### config.mk
export PLATFORM = ihp-sg13g2
export DESIGN_NAME = qkd_stream_sift_core
export DESIGN_NICKNAME = d
export VERILOG_FILES = /design/src/rtl/qkd_stream_sift_core.sv
export SDC_FILE = /design/constraint.sdc
export NUM_CORES = 1
export LEC_CHECK = 0
export BUFFER_PORTS_ARGS = -buffer_cell sg13g2_buf_4
export CAP_MARGIN = 40
export CORE_MARGIN = 22
export CORE_UTILIZATION = 50
export CTS_CLUSTER_SIZE = 8
export DETAILED_ROUTE_END_ITERATION = 6
export GPL_TIMING_DRIVEN = 0
export PLACE_DENSITY = 0.76
export SLEW_MARGIN = 20
export SYNTH_ARGS = -nofsm -noshare
export SYNTH_HDL_FRONTEND = slang
export SYNTH_SLANG_ARGS = --single-unit
### constraint.sdc
create_clock -name clk -period 3.15 [get_ports clk]
set_input_delay 0.63 -clock clk [delete_from_list [all_inputs] [get_ports clk]]
set_output_delay 0.63 -clock clk [all_outputs]
set_load 0.005 [all_outputs]
### src/rtl/qkd_stream_sift_core.sv
// rtl/qkd_stream_sift_core.sv - streaming BB84 sifting core with QBER abort and key handoff.
// Define QBER_CHECK_EN to compare bob_bit against alice_bit and fail on excess errors.
module qkd_stream_sift_core #(
   parameter int KEY_W   = 128,
   parameter int MAX_RAW = 640,
   parameter int ERR_MAX = 8,
   parameter int CNT_W   = 10,
   parameter int ERR_W   = 8
) (
   input  logic             clk,
   input  logic             rst,
   input  logic             start,
   input  logic             in_valid,
   output logic             in_ready,
   input  logic             alice_bit,
   input  logic             alice_base,
   input  logic             bob_base,
   input  logic             bob_bit,
   output logic [KEY_W-1:0] key,
   output logic             key_valid,
   input  logic             key_ack,
   output logic             busy,
   output logic             abort,
   output logic [CNT_W-1:0] raw_count,
   output logic [ERR_W-1:0] err_count
);

   typedef enum logic [1:0] {S_IDLE, S_COLLECT, S_DONE, S_FAIL} state_t;

   localparam logic [CNT_W-1:0] KEY_LIMIT = CNT_W'(KEY_W);
   localparam logic [CNT_W-1:0] RAW_LIMIT = CNT_W'(MAX_RAW);
   localparam logic [ERR_W-1:0] ERR_LIMIT = ERR_W'(ERR_MAX);

   state_t           state_q, state_d;
   logic [KEY_W-1:0] key_q, key_d;
   logic             key_valid_q, key_valid_d;
   logic             abort_q, abort_d;
   logic [CNT_W-1:0] raw_q, raw_d;
   logic [CNT_W-1:0] sift_q, sift_d;
   logic [ERR_W-1:0] err_q, err_d;

   logic beat;
   logic sift_hit;
   logic bit_err;

   assign beat     = in_valid && (state_q == S_COLLECT);
   assign sift_hit = (alice_base == bob_base);

`ifdef QBER_CHECK_EN
   assign bit_err = sift_hit && (alice_bit != bob_bit);
`else
   logic unused_bob_bit;
   assign unused_bob_bit = bob_bit;
   assign bit_err        = 1'b0;
`endif

   always_comb begin
      state_d     = state_q;
      key_d       = key_q;
      key_valid_d = key_valid_q;
      abort_d     = abort_q;
      raw_d       = raw_q;
      sift_d      = sift_q;
      err_d       = err_q;
      case (state_q)
         S_IDLE, S_FAIL: begin
            if (start) begin
               state_d     = S_COLLECT;
               key_d       = '0;
               key_valid_d = 1'b0;
               abort_d     = 1'b0;
               raw_d       = '0;
               sift_d      = '0;
               err_d       = '0;
            end
         end
         S_COLLECT: begin
            if (beat) begin
               raw_d = raw_q + CNT_W'(1);
               if (sift_hit) begin
                  key_d  = {key_q[KEY_W-2:0], alice_bit};
                  sift_d = sift_q + CNT_W'(1);
               end
               if (bit_err) begin
                  err_d = err_q + ERR_W'(1);
               end
               // A full key wins over raw exhaustion landing on the same beat.
               if (err_d > ERR_LIMIT) begin
                  state_d = S_FAIL;
                  abort_d = 1'b1;
               end else if (sift_d == KEY_LIMIT) begin
                  state_d     = S_DONE;
                  key_valid_d = 1'b1;
               end else if (raw_d == RAW_LIMIT) begin
                  state_d = S_FAIL;
                  abort_d = 1'b1;
               end
            end
         end
         S_DONE: begin
            if (key_ack) begin
               state_d     = S_IDLE;
               key_valid_d = 1'b0;
            end
         end
         default: state_d = S_IDLE;
      endcase
   end

   always_ff @(posedge clk) begin
      if (rst) begin
         state_q     <= S_IDLE;
         key_q       <= '0;
         key_valid_q <= 1'b0;
         abort_q     <= 1'b0;
         raw_q       <= '0;
         sift_q      <= '0;
         err_q       <= '0;
      end else begin
         state_q     <= state_d;
         key_q       <= key_d;
         key_valid_q <= key_valid_d;
         abort_q     <= abort_d;
         raw_q       <= raw_d;
         sift_q      <= sift_d;
         err_q       <= err_d;
      end
   end

   assign in_ready  = (state_q == S_COLLECT);
   assign busy      = (state_q == S_COLLECT);
   assign key       = key_q;
   assign key_valid = key_valid_q;
   assign abort     = abort_q;
   assign raw_count = raw_q;
   assign err_count = err_q;

endmodule

==> impl_metrics.tcl, run 1 <==
set metrics [dict create \
    slew_viol_final 0 \
    cts_tree "done" \
    min_path_type "reg2reg" \
    ctsHoldBuffers 0 \
    cp.required_ns 3.39 \
    r2r_cells 14 \
    grt_overflow 0 \
    postRouteAntennaNets 0 \
    multi_input_area_sq_mm 0.00354 \
    initial_core_util 0.514 \
    fin_crit_sh 0.795 \
    grt_pass1_wl_um 40100 \
    drc_errors 0 \
    slew_headroom 0.725 \
    ys_seq_area_frac 0.618 \
    clkTransAtPathRegs_ns 0.03 \
    io-pin-count 159 \
    holdWs_ns 0.297 \
    vias 5609 \
    antenna_found_initial 0 \
    vdd_drop_max_v 0.00529 \
    dr.first_iter.drc_count 373 \
    netlist.area_leader.share 0.618 \
    finalSetupViolCount 0 \
    ys_top_cells_by_area "dfrbpq_1 (62%), a22oi_1 (12%), nor2_1 (8.7%)" \
    post_cts_resized 0 \
    clock-root-buffer "buf_8" \
    fin_tns_setup_ns 0 \
    ys.flop_type "dfrbpq_1" \
    fin_worst_skew_ns 0.00440 \
    cts_made_buffers 49 \
    syn_area_per_cell_sq_um 19.8 \
    routed_wl_um 26200 \
    cts.sinks 152 \
    routed_via_density 5.49 \
    max_freq_mhz 399 \
    synth_area_leader_cell "dfrbpq_1" \
    maxCapViolCount 0 \
    dieArea_sq_mm 0.0397 \
    taps 0 \
    syn_to_final_growth_pct 43.1 \
    yosysUniqueCellTypes 38 \
    hold_viol 0 \
    min_period_ns 2.50 \
    cp.arrival_ns 2.74 \
    violations "fanout limit" \
    core_sq_mm 0.0234 \
    filler_cell_count 988 \
    rows 40 \
    synth_commonest_cells "dfrbpq_1 (152), nor2_1 (145), a22oi_1 (129), buf_1 (38), a21oi_1 (24)" \
    timing.critical_path.to_type "register" \
    drv_fanout 1 \
    synth-seq-cells 152 \
    finalNetCount 1024 \
    seqCellArea_sq_mm 0.00745 \
    tightest_slew_ns 0.689 \
    p_leak_uw 0.536 \
    routedWlPerCell_um 25.7 \
    path_max_fanout 8 \
    firstDrtPassIters 4 \
    grt_max_degree 17 \
    gp_congestion 0.568 \
    yosysWarnings 1 \
    postCtsSetupRepairBufs 0 \
    dr_wl_metal4_um 559 \
    diodes 0 \
    die_h_um 199 \
    h-tree-depth 5 \
    grt_usage 0.0880 \
    grt_pass1_vias 5803 \
    synth.most_common_cell "dfrbpq_1" \
    portBuffers 148 \
    worst_hold_path.num_cells 2 \
    syn_inst 609 \
    dpl.hpwl_um 20400 \
    status "finished, violations left" \
    die_x_um 199 \
    rsz0062_at_grt "no" \
    wl_metal2_um 14500 \
    critPathKind "reg2reg" \
    drive_gt1_frac 0.223 \
    worstSetupStartpointType "register" \
    clockBufferDepth 3 \
    netlist_area_sq_mm 0.0121 \
    clk_latency_ns 0.37 \
    p_per_area_mw_per_mm2 288 \
    wl_metal3_um 11100 \
]
## sequential cells by signal (all words and copies together) (netlist names)
register / count
key: 128
raw_count: 10
sift_q: 10
state_q: 2
abort: 1
key_valid: 1
## logic make-up after synthesis
| group | synth area share |
|---|---|
| AND/OR/NAND/NOR | 0.132 |
| multiplexers | 0.00151 |
| buffers and inverters | 0.0878 |
| other | 0.00120 |
| flip-flops | 0.618 |
| XOR/XNOR | 0.0132 |
| AO/OA/AOI/OAI | 0.146 |
## final timing paths
path                                         startpoint                    end  slack (ns)
worst max-delay path            state_q[0]$_SDFFE_PP0P_  key[124]$_SDFFE_PP0P_        0.65
worst min-delay path                 abort$_SDFFE_PP0P_     abort$_SDFFE_PP0P_        0.30
worst max register to register  state_q[0]$_SDFFE_PP0P_  key[124]$_SDFFE_PP0P_        0.65
worst min register to register       abort$_SDFFE_PP0P_     abort$_SDFFE_PP0P_        0.30
## metrics by stage
| stage | total power (uW) | instances | util | instance area [sq um] | setup slack (ns) |
|---|---|---|---|---|---|
| after global routing | 5080 | 1021 | 0.736 | 17300 | 0.473 |
| after CTS | 4990 | 1021 | 0.736 | 17300 | 0.612 |
| after floorplan | 2760 | 767 | - | 13200 | 1.69 |
| final | 4970 | 1021 | 0.736 | 17300 | 0.645 |
| after global placement | 2790 | 915 | 0.655 | 15400 | 1.35 |
| after detailed placement | 2820 | 964 | 0.670 | 15700 | 0.591 |
## critical path, cell delays in order, from the launching register on
cell,delay (ns)
dfrbpq_1,0.18
buf_8,0.07
buf_1,0.16
nand2_2,0.17
inv_4,0.06
nand2_2,0.05
buf_4,0.08
buf_1,0.16
nor2_2,0.19
buf_16,0.13
buf_1,0.53
buf_16,0.21
buf_1,0.18
a22oi_1,0.12
nor2_1,0.07
## power by group
part	switching [uW]	internal, uW
clock	655	1510
sequential	1.48	2620
combinational	116	64.4
total	772	4190
## final cells by class
cell class                      count  share of cell area
Clock inverter                      8             0.00252
Timing Repair Buffer              197               0.145
Buffer                             61              0.0552
Clock buffer                       49              0.0872
Tie cell                          160              0.0673
Sequential cell                   152               0.432
Multi-Input combinational cell    378               0.205
Inverter                           16             0.00610
## cells in the final DEF, fill, tap and decap left out, drive strengths merged, types with 6 or more instances in the layout
master  instances
inv            24
tielo           8
o21ai          11
nor4            9
a21oi          25
a22oi         129
buf           307
nand2          13
nor2          146
dfrbpq        152
nor3            6
tiehi         152
xnor2          10
## routing by layer
layer	GRT usage	up-vias	part of all wire
Metal5	0	-	0
Metal3	0.131	106	0.42
Metal4	0.00124	0	0.021
Metal1	-	2930	-
Metal2	0.231	2573	0.55
No activity file was read; power rests on OpenSTA's default activity.
==> run 2: changes to the inputs <==
==> constraint.sdc (replaced) <==
create_clock -name clk -period 2.6 [get_ports clk]
set_input_delay 0.52 -clock clk [delete_from_list [all_inputs] [get_ports clk]]
set_output_delay 0.52 -clock clk [all_outputs]
set_load 0.005 [all_outputs]
==> impl_metrics.tcl, run 2 (same netlist as run 1, synthesis figures left out) <==
set metrics [dict create \
    clockBufferDepth 3 \
    tightest_slew_ns 0.351 \
    ctsHoldBuffers 0 \
    slew_viol_final 0 \
    io-pin-count 159 \
    grt_max_degree 17 \
    intPower_uw 5080 \
    p_seq_frac 0.528 \
    seqCellArea_sq_mm 0.00745 \
    multi_input_area_sq_mm 0.00354 \
    h-tree-depth 5 \
    cp.arrival_ns 2.47 \
    path_max_fanout 8 \
    postCtsSetupRepairBufs 0 \
    finalNetCount 1024 \
    cts_tree "done" \
    postRouteAntennaNets 0 \
    whs_endpoint "abort$_SDFFE_PP0P_" \
    drv_fanout 1 \
    fin_worst_skew_ns 0.00440 \
    grt_pass1_vias 5803 \
    initial_core_util 0.514 \
    dpl.hpwl_um 20400 \
    drc_errors 0 \
    holdWs_ns 0.297 \
    diodes 0 \
    drive_gt1_frac 0.224 \
    fin_tns_setup_ns 0 \
    grt_overflow 0 \
    regToRegStartpoint "state_q[0]$_SDFFE_PP0P_" \
    final_cell_mix "dfrbpq_1 (152), tiehi (152), buf_4 (150)" \
    die_x_um 199 \
    cts_made_buffers 49 \
    firstDrtPassIters 4 \
    violations "fanout limit" \
    cp.required_ns 2.84 \
    r2r_end "key[124]$_SDFFE_PP0P_" \
    min_from "abort$_SDFFE_PP0P_" \
    core_sq_mm 0.0234 \
    timing.critical_path.to_type "register" \
    taps 0 \
    fin_cells 1021 \
    rsz0062_at_grt "no" \
    largest_reg_flops 128 \
    worstSetupStartpointType "register" \
    power_frac_clock 0.436 \
    power_frac_comb 0.036 \
    critPathKind "reg2reg" \
    grt_usage 0.0880 \
    dp.cells 964 \
    grt_pass1_wl_um 40100 \
    fin_crit_sh 0.858 \
    clkTransAtPathRegs_ns 0.03 \
    max_freq_mhz 448 \
    gp_congestion 0.568 \
    dp_slack_ns 0.113 \
    portBuffers 148 \
    min_path_type "reg2reg" \
    maxCapViolCount 0 \
    r2r_slack_ns 0.37 \
    p_sw_uw 935 \
    vias 5604 \
    final.setup.worst_slack_ns 0.370 \
    p_per_area_mw_per_mm2 349 \
    clock-root-buffer "buf_8" \
    hold_viol 0 \
    min_period_ns 2.23 \
    finalSetupViolCount 0 \
    rows 40 \
    cts.sinks 152 \
    finalCoreUtilization 0.736 \
    dieArea_sq_mm 0.0397 \
    die_h_um 199 \
    antenna_found_initial 0 \
    slew_headroom 0.860 \
    status "finished, violations left" \
    p_sw_frac 0.155 \
    p_leak_uw 0.536 \
    routed_wl_um 26300 \
    routed_via_density 5.49 \
    dr.first_iter.drc_count 374 \
    worst_hold_path.num_cells 2 \
    syn_to_final_growth_pct 43.1 \
    vdd_drop_max_v 0.00640 \
    r2r_cells 14 \
    routedWlPerCell_um 25.7 \
    clk_latency_ns 0.37 \
    filler_cell_count 989 \
]
run 2: changes by cell type in the layout (fill, tap and decap cells not counted):
cell	change
buf_1	-1
buf_2	+1
run 2: layer usage:
layer   share of wire  GRT usage  wire length [um]
Metal5              0          0                 0
Metal4          0.021    0.00124               542
Metal3           0.42      0.131             11100
Metal2           0.56      0.231             14600
run 2: timing repair:
item                                    CTS  global route
endpoints found under the setup margin    0            62
hold endpoints to repair                  0             0
gates resized for setup                   0             1
run 2: worst max-delay path by stage:
stage	to	cells after the start	startpoint
2_1_floorplan	key_valid$_SDFFE_PP0P_	5	alice_base
3_5_place_dp	key[124]$_SDFFE_PP0P_	14	state_q[0]$_SDFFE_PP0P_
3_3_place_gp	key[120]$_SDFFE_PP0P_	8	alice_base
6_report	key[124]$_SDFFE_PP0P_	14	state_q[0]$_SDFFE_PP0P_
4_1_cts	key[113]$_SDFFE_PP0P_	14	state_q[0]$_SDFFE_PP0P_
5_1_grt	key[120]$_SDFFE_PP0P_	14	state_q[0]$_SDFFE_PP0P_
run 2: power by group through the flow:
stage	Clock (uW)	Combinational, uW	Sequential, uW
2_1_floorplan	0	142	3200
6_report	2620	217	3170
4_1_cts	2650	213	3170
3_3_place_gp	0	181	3200
3_5_place_dp	0	211	3200
5_1_grt	2750	240	3170
run 2: layout make-up:
| cell class | count | area share |
|---|---|---|
| plain buffers | 61 | 0.0552 |
| clock buffers | 49 | 0.0872 |
| clock inverters | 8 | 0.00252 |
| inverters | 16 | 0.00610 |
| multi-input cells | 378 | 0.205 |
| flip-flops and latches | 152 | 0.431 |
| tie cells | 160 | 0.0673 |
| repair buffers | 197 | 0.145 |
run 2: critical path: stages (launching register included):
cell and delay (ns):
dfrbpq_1 0.18, buf_8 0.07, buf_1 0.16, nand2_2 0.17
inv_4 0.06, nand2_2 0.05, buf_4 0.08, buf_1 0.16
nor2_2 0.19, buf_16 0.13, buf_2 0.30, buf_16 0.16
buf_1 0.17, a22oi_1 0.12, nor2_1 0.07
run 2: stage by stage:
stage,instance area [sq um],total power [uW]
final,17300,6010
after detailed placement,15700,3410
after global routing,17300,6160
after global placement,15400,3380
after CTS,17300,6040
after floorplan,13200,3340
==> run 3: changes to the inputs <==
--- a/config.mk
+++ b/config.mk
@@ -8,11 +8,11 @@
 export BUFFER_PORTS_ARGS = -buffer_cell sg13g2_buf_4
 export CAP_MARGIN = 40
 export CORE_MARGIN = 22
-export CORE_UTILIZATION = 50
+export CORE_UTILIZATION = 45
 export CTS_CLUSTER_SIZE = 8
 export DETAILED_ROUTE_END_ITERATION = 6
 export GPL_TIMING_DRIVEN = 0
-export PLACE_DENSITY = 0.76
+export PLACE_DENSITY = 0.7
 export SLEW_MARGIN = 20
 export SYNTH_ARGS = -nofsm -noshare
 export SYNTH_HDL_FRONTEND = slang
==> impl_metrics.tcl, run 3 (same netlist as run 1, synthesis figures left out) <==
set metrics [dict create \
    status "finished, violations left" \
    violations "fanout limit" \
    dr_wl_metal4_um 252 \
    tightest_slew_ns 0.342 \
    finalNetCount 1024 \
    die_x_um 208 \
    routedWlPerCell_um 24.0 \
    cts_made_buffers 49 \
    p_leak_uw 0.712 \
    fin_crit_sh 0.833 \
    gp_congestion 0.557 \
    grt_pass1_wl_um 38000 \
    cp.arrival_ns 2.41 \
    path_cells "buf_8, buf_1, nand2_2, inv_4, nand2_2, buf_4, buf_1, nor2_2, buf_16, buf_2, buf_16, buf_1, a22oi_1, nor2_1" \
    vias 5412 \
    path_max_fanout 8 \
    dieArea_sq_mm 0.0431 \
    grt_pass1_vias 5651 \
    core_sq_mm 0.0265 \
    fin_worst_skew_ns 0.00448 \
    syn_to_final_growth_pct 43.1 \
    routed_wl_um 24500 \
    r2r_slack_ns 0.43 \
    top_layer "Metal4" \
    slew_viol_final 0 \
    grt_max_degree 17 \
    fin_tns_setup_ns 0 \
    grt_overflow 0 \
    max_freq_mhz 461 \
    largest_reg_flops 128 \
    dpl.hpwl_um 19300 \
    drc_errors 0 \
    cp_slowest_stage_delay_ns 0.30 \
    wl_metal3_um 11000 \
    fin_cells 1021 \
    dp.cells 964 \
    cp_slowest_cell "buf_2" \
    path_buf_inv 9 \
    routed_via_density 5.30 \
    clockBufferDepth 3 \
    worstSetupStartpointType "register" \
    hold_viol 0 \
    p_per_area_mw_per_mm2 349 \
    critPathKind "reg2reg" \
    holdWs_ns 0.291 \
    clock-root-buffer "buf_8" \
    drv_fanout 1 \
    critPathTopFamily "buffers and inverters" \
    die_h_um 208 \
    portBuffers 148 \
    grt_usage 0.0768 \
    slew_headroom 0.863 \
    h-tree-depth 5 \
    finalSetupViolCount 0 \
    drive_gt1_frac 0.224 \
    timing.critical_path.to_type "register" \
    vdd_drop_max_v 0.00476 \
    clkTransAtPathRegs_ns 0.03 \
    cp_common_cell "buf_1" \
    min_period_ns 2.17 \
    postCtsSetupRepairBufs 0 \
    firstDrtPassIters 4 \
    final_cell_mix "dfrbpq_1 (152), tiehi (152), buf_4 (150)" \
    ctsHoldBuffers 0 \
    min_path_type "reg2reg" \
    dr.first_iter.drc_count 268 \
    initial_core_util 0.455 \
    wl_metal2_um 13200 \
    clk_latency_ns 0.37 \
    antenna_found_initial 0 \
    cp.required_ns 2.84 \
    io-pin-count 159 \
    rsz0062_at_grt "no" \
    cts.sinks 152 \
    postRouteAntennaNets 0 \
    taps 0 \
    diodes 0 \
    maxCapViolCount 0 \
    rows 43 \
    cts_tree "done" \
]
run 3: path summary, 6_finish.rpt:
check                               start                   end  cells past startpoint
setup / recovery  state_q[0]$_SDFFE_PP0P_  key[30]$_SDFFE_PP0P_                     14
hold / removal         abort$_SDFFE_PP0P_    abort$_SDFFE_PP0P_                      2
setup reg to reg  state_q[0]$_SDFFE_PP0P_  key[30]$_SDFFE_PP0P_                     14
hold reg to reg        abort$_SDFFE_PP0P_    abort$_SDFFE_PP0P_                      2
run 3: worst reg2reg max path, stage by stage (launching register included):
cell and delay, ns:
dfrbpq_1 0.18, buf_8 0.07, buf_1 0.15, nand2_2 0.17, inv_4 0.05, nand2_2 0.05
buf_4 0.08, buf_1 0.15, nor2_2 0.18, buf_16 0.13, buf_2 0.30, buf_16 0.16
buf_1 0.16, a22oi_1 0.12, nor2_1 0.08
run 3: cell type report:
class                           count  area (sq um)
Timing Repair Buffer              197          2510
Tie cell                          160          1160
Inverter                           16           105
Multi-Input combinational cell    378          3540
Fill cell                        1327          9270
Clock inverter                      8          43.5
Sequential cell                   152          7450
Clock buffer                       49          1500
Buffer                             61           953
run 3: stage by stage:
step,util,total power [uW],instance area (sq um),worst slack [ns]
2_1_floorplan,-,3340,13200,1.25
3_5_place_dp,0.592,3410,15700,0.107
5_1_grt,0.651,6170,17300,0.238
3_3_place_gp,0.579,3390,15400,0.916
4_1_cts,0.650,6040,17300,0.0824
6_report,0.651,6010,17300,0.433
run 3: layer usage:
layer	track usage	up-vias
Metal1	-	2928
Metal2	0.193	2415
Metal3	0.122	69
Metal4	0	0
Metal5	0	-
run 3: timing repair:
item,4_1_cts,5_1_grt
endpoints found under the setup margin,0,26
hold endpoints to repair,0,0
gates resized for setup,0,1
run 3: power by group:
part	total, uW	internal [uW]	switching [uW]
sequential	3170	3170	1.76
combinational	211	75.7	135
clock	2630	1830	797
total	6010	5080	934
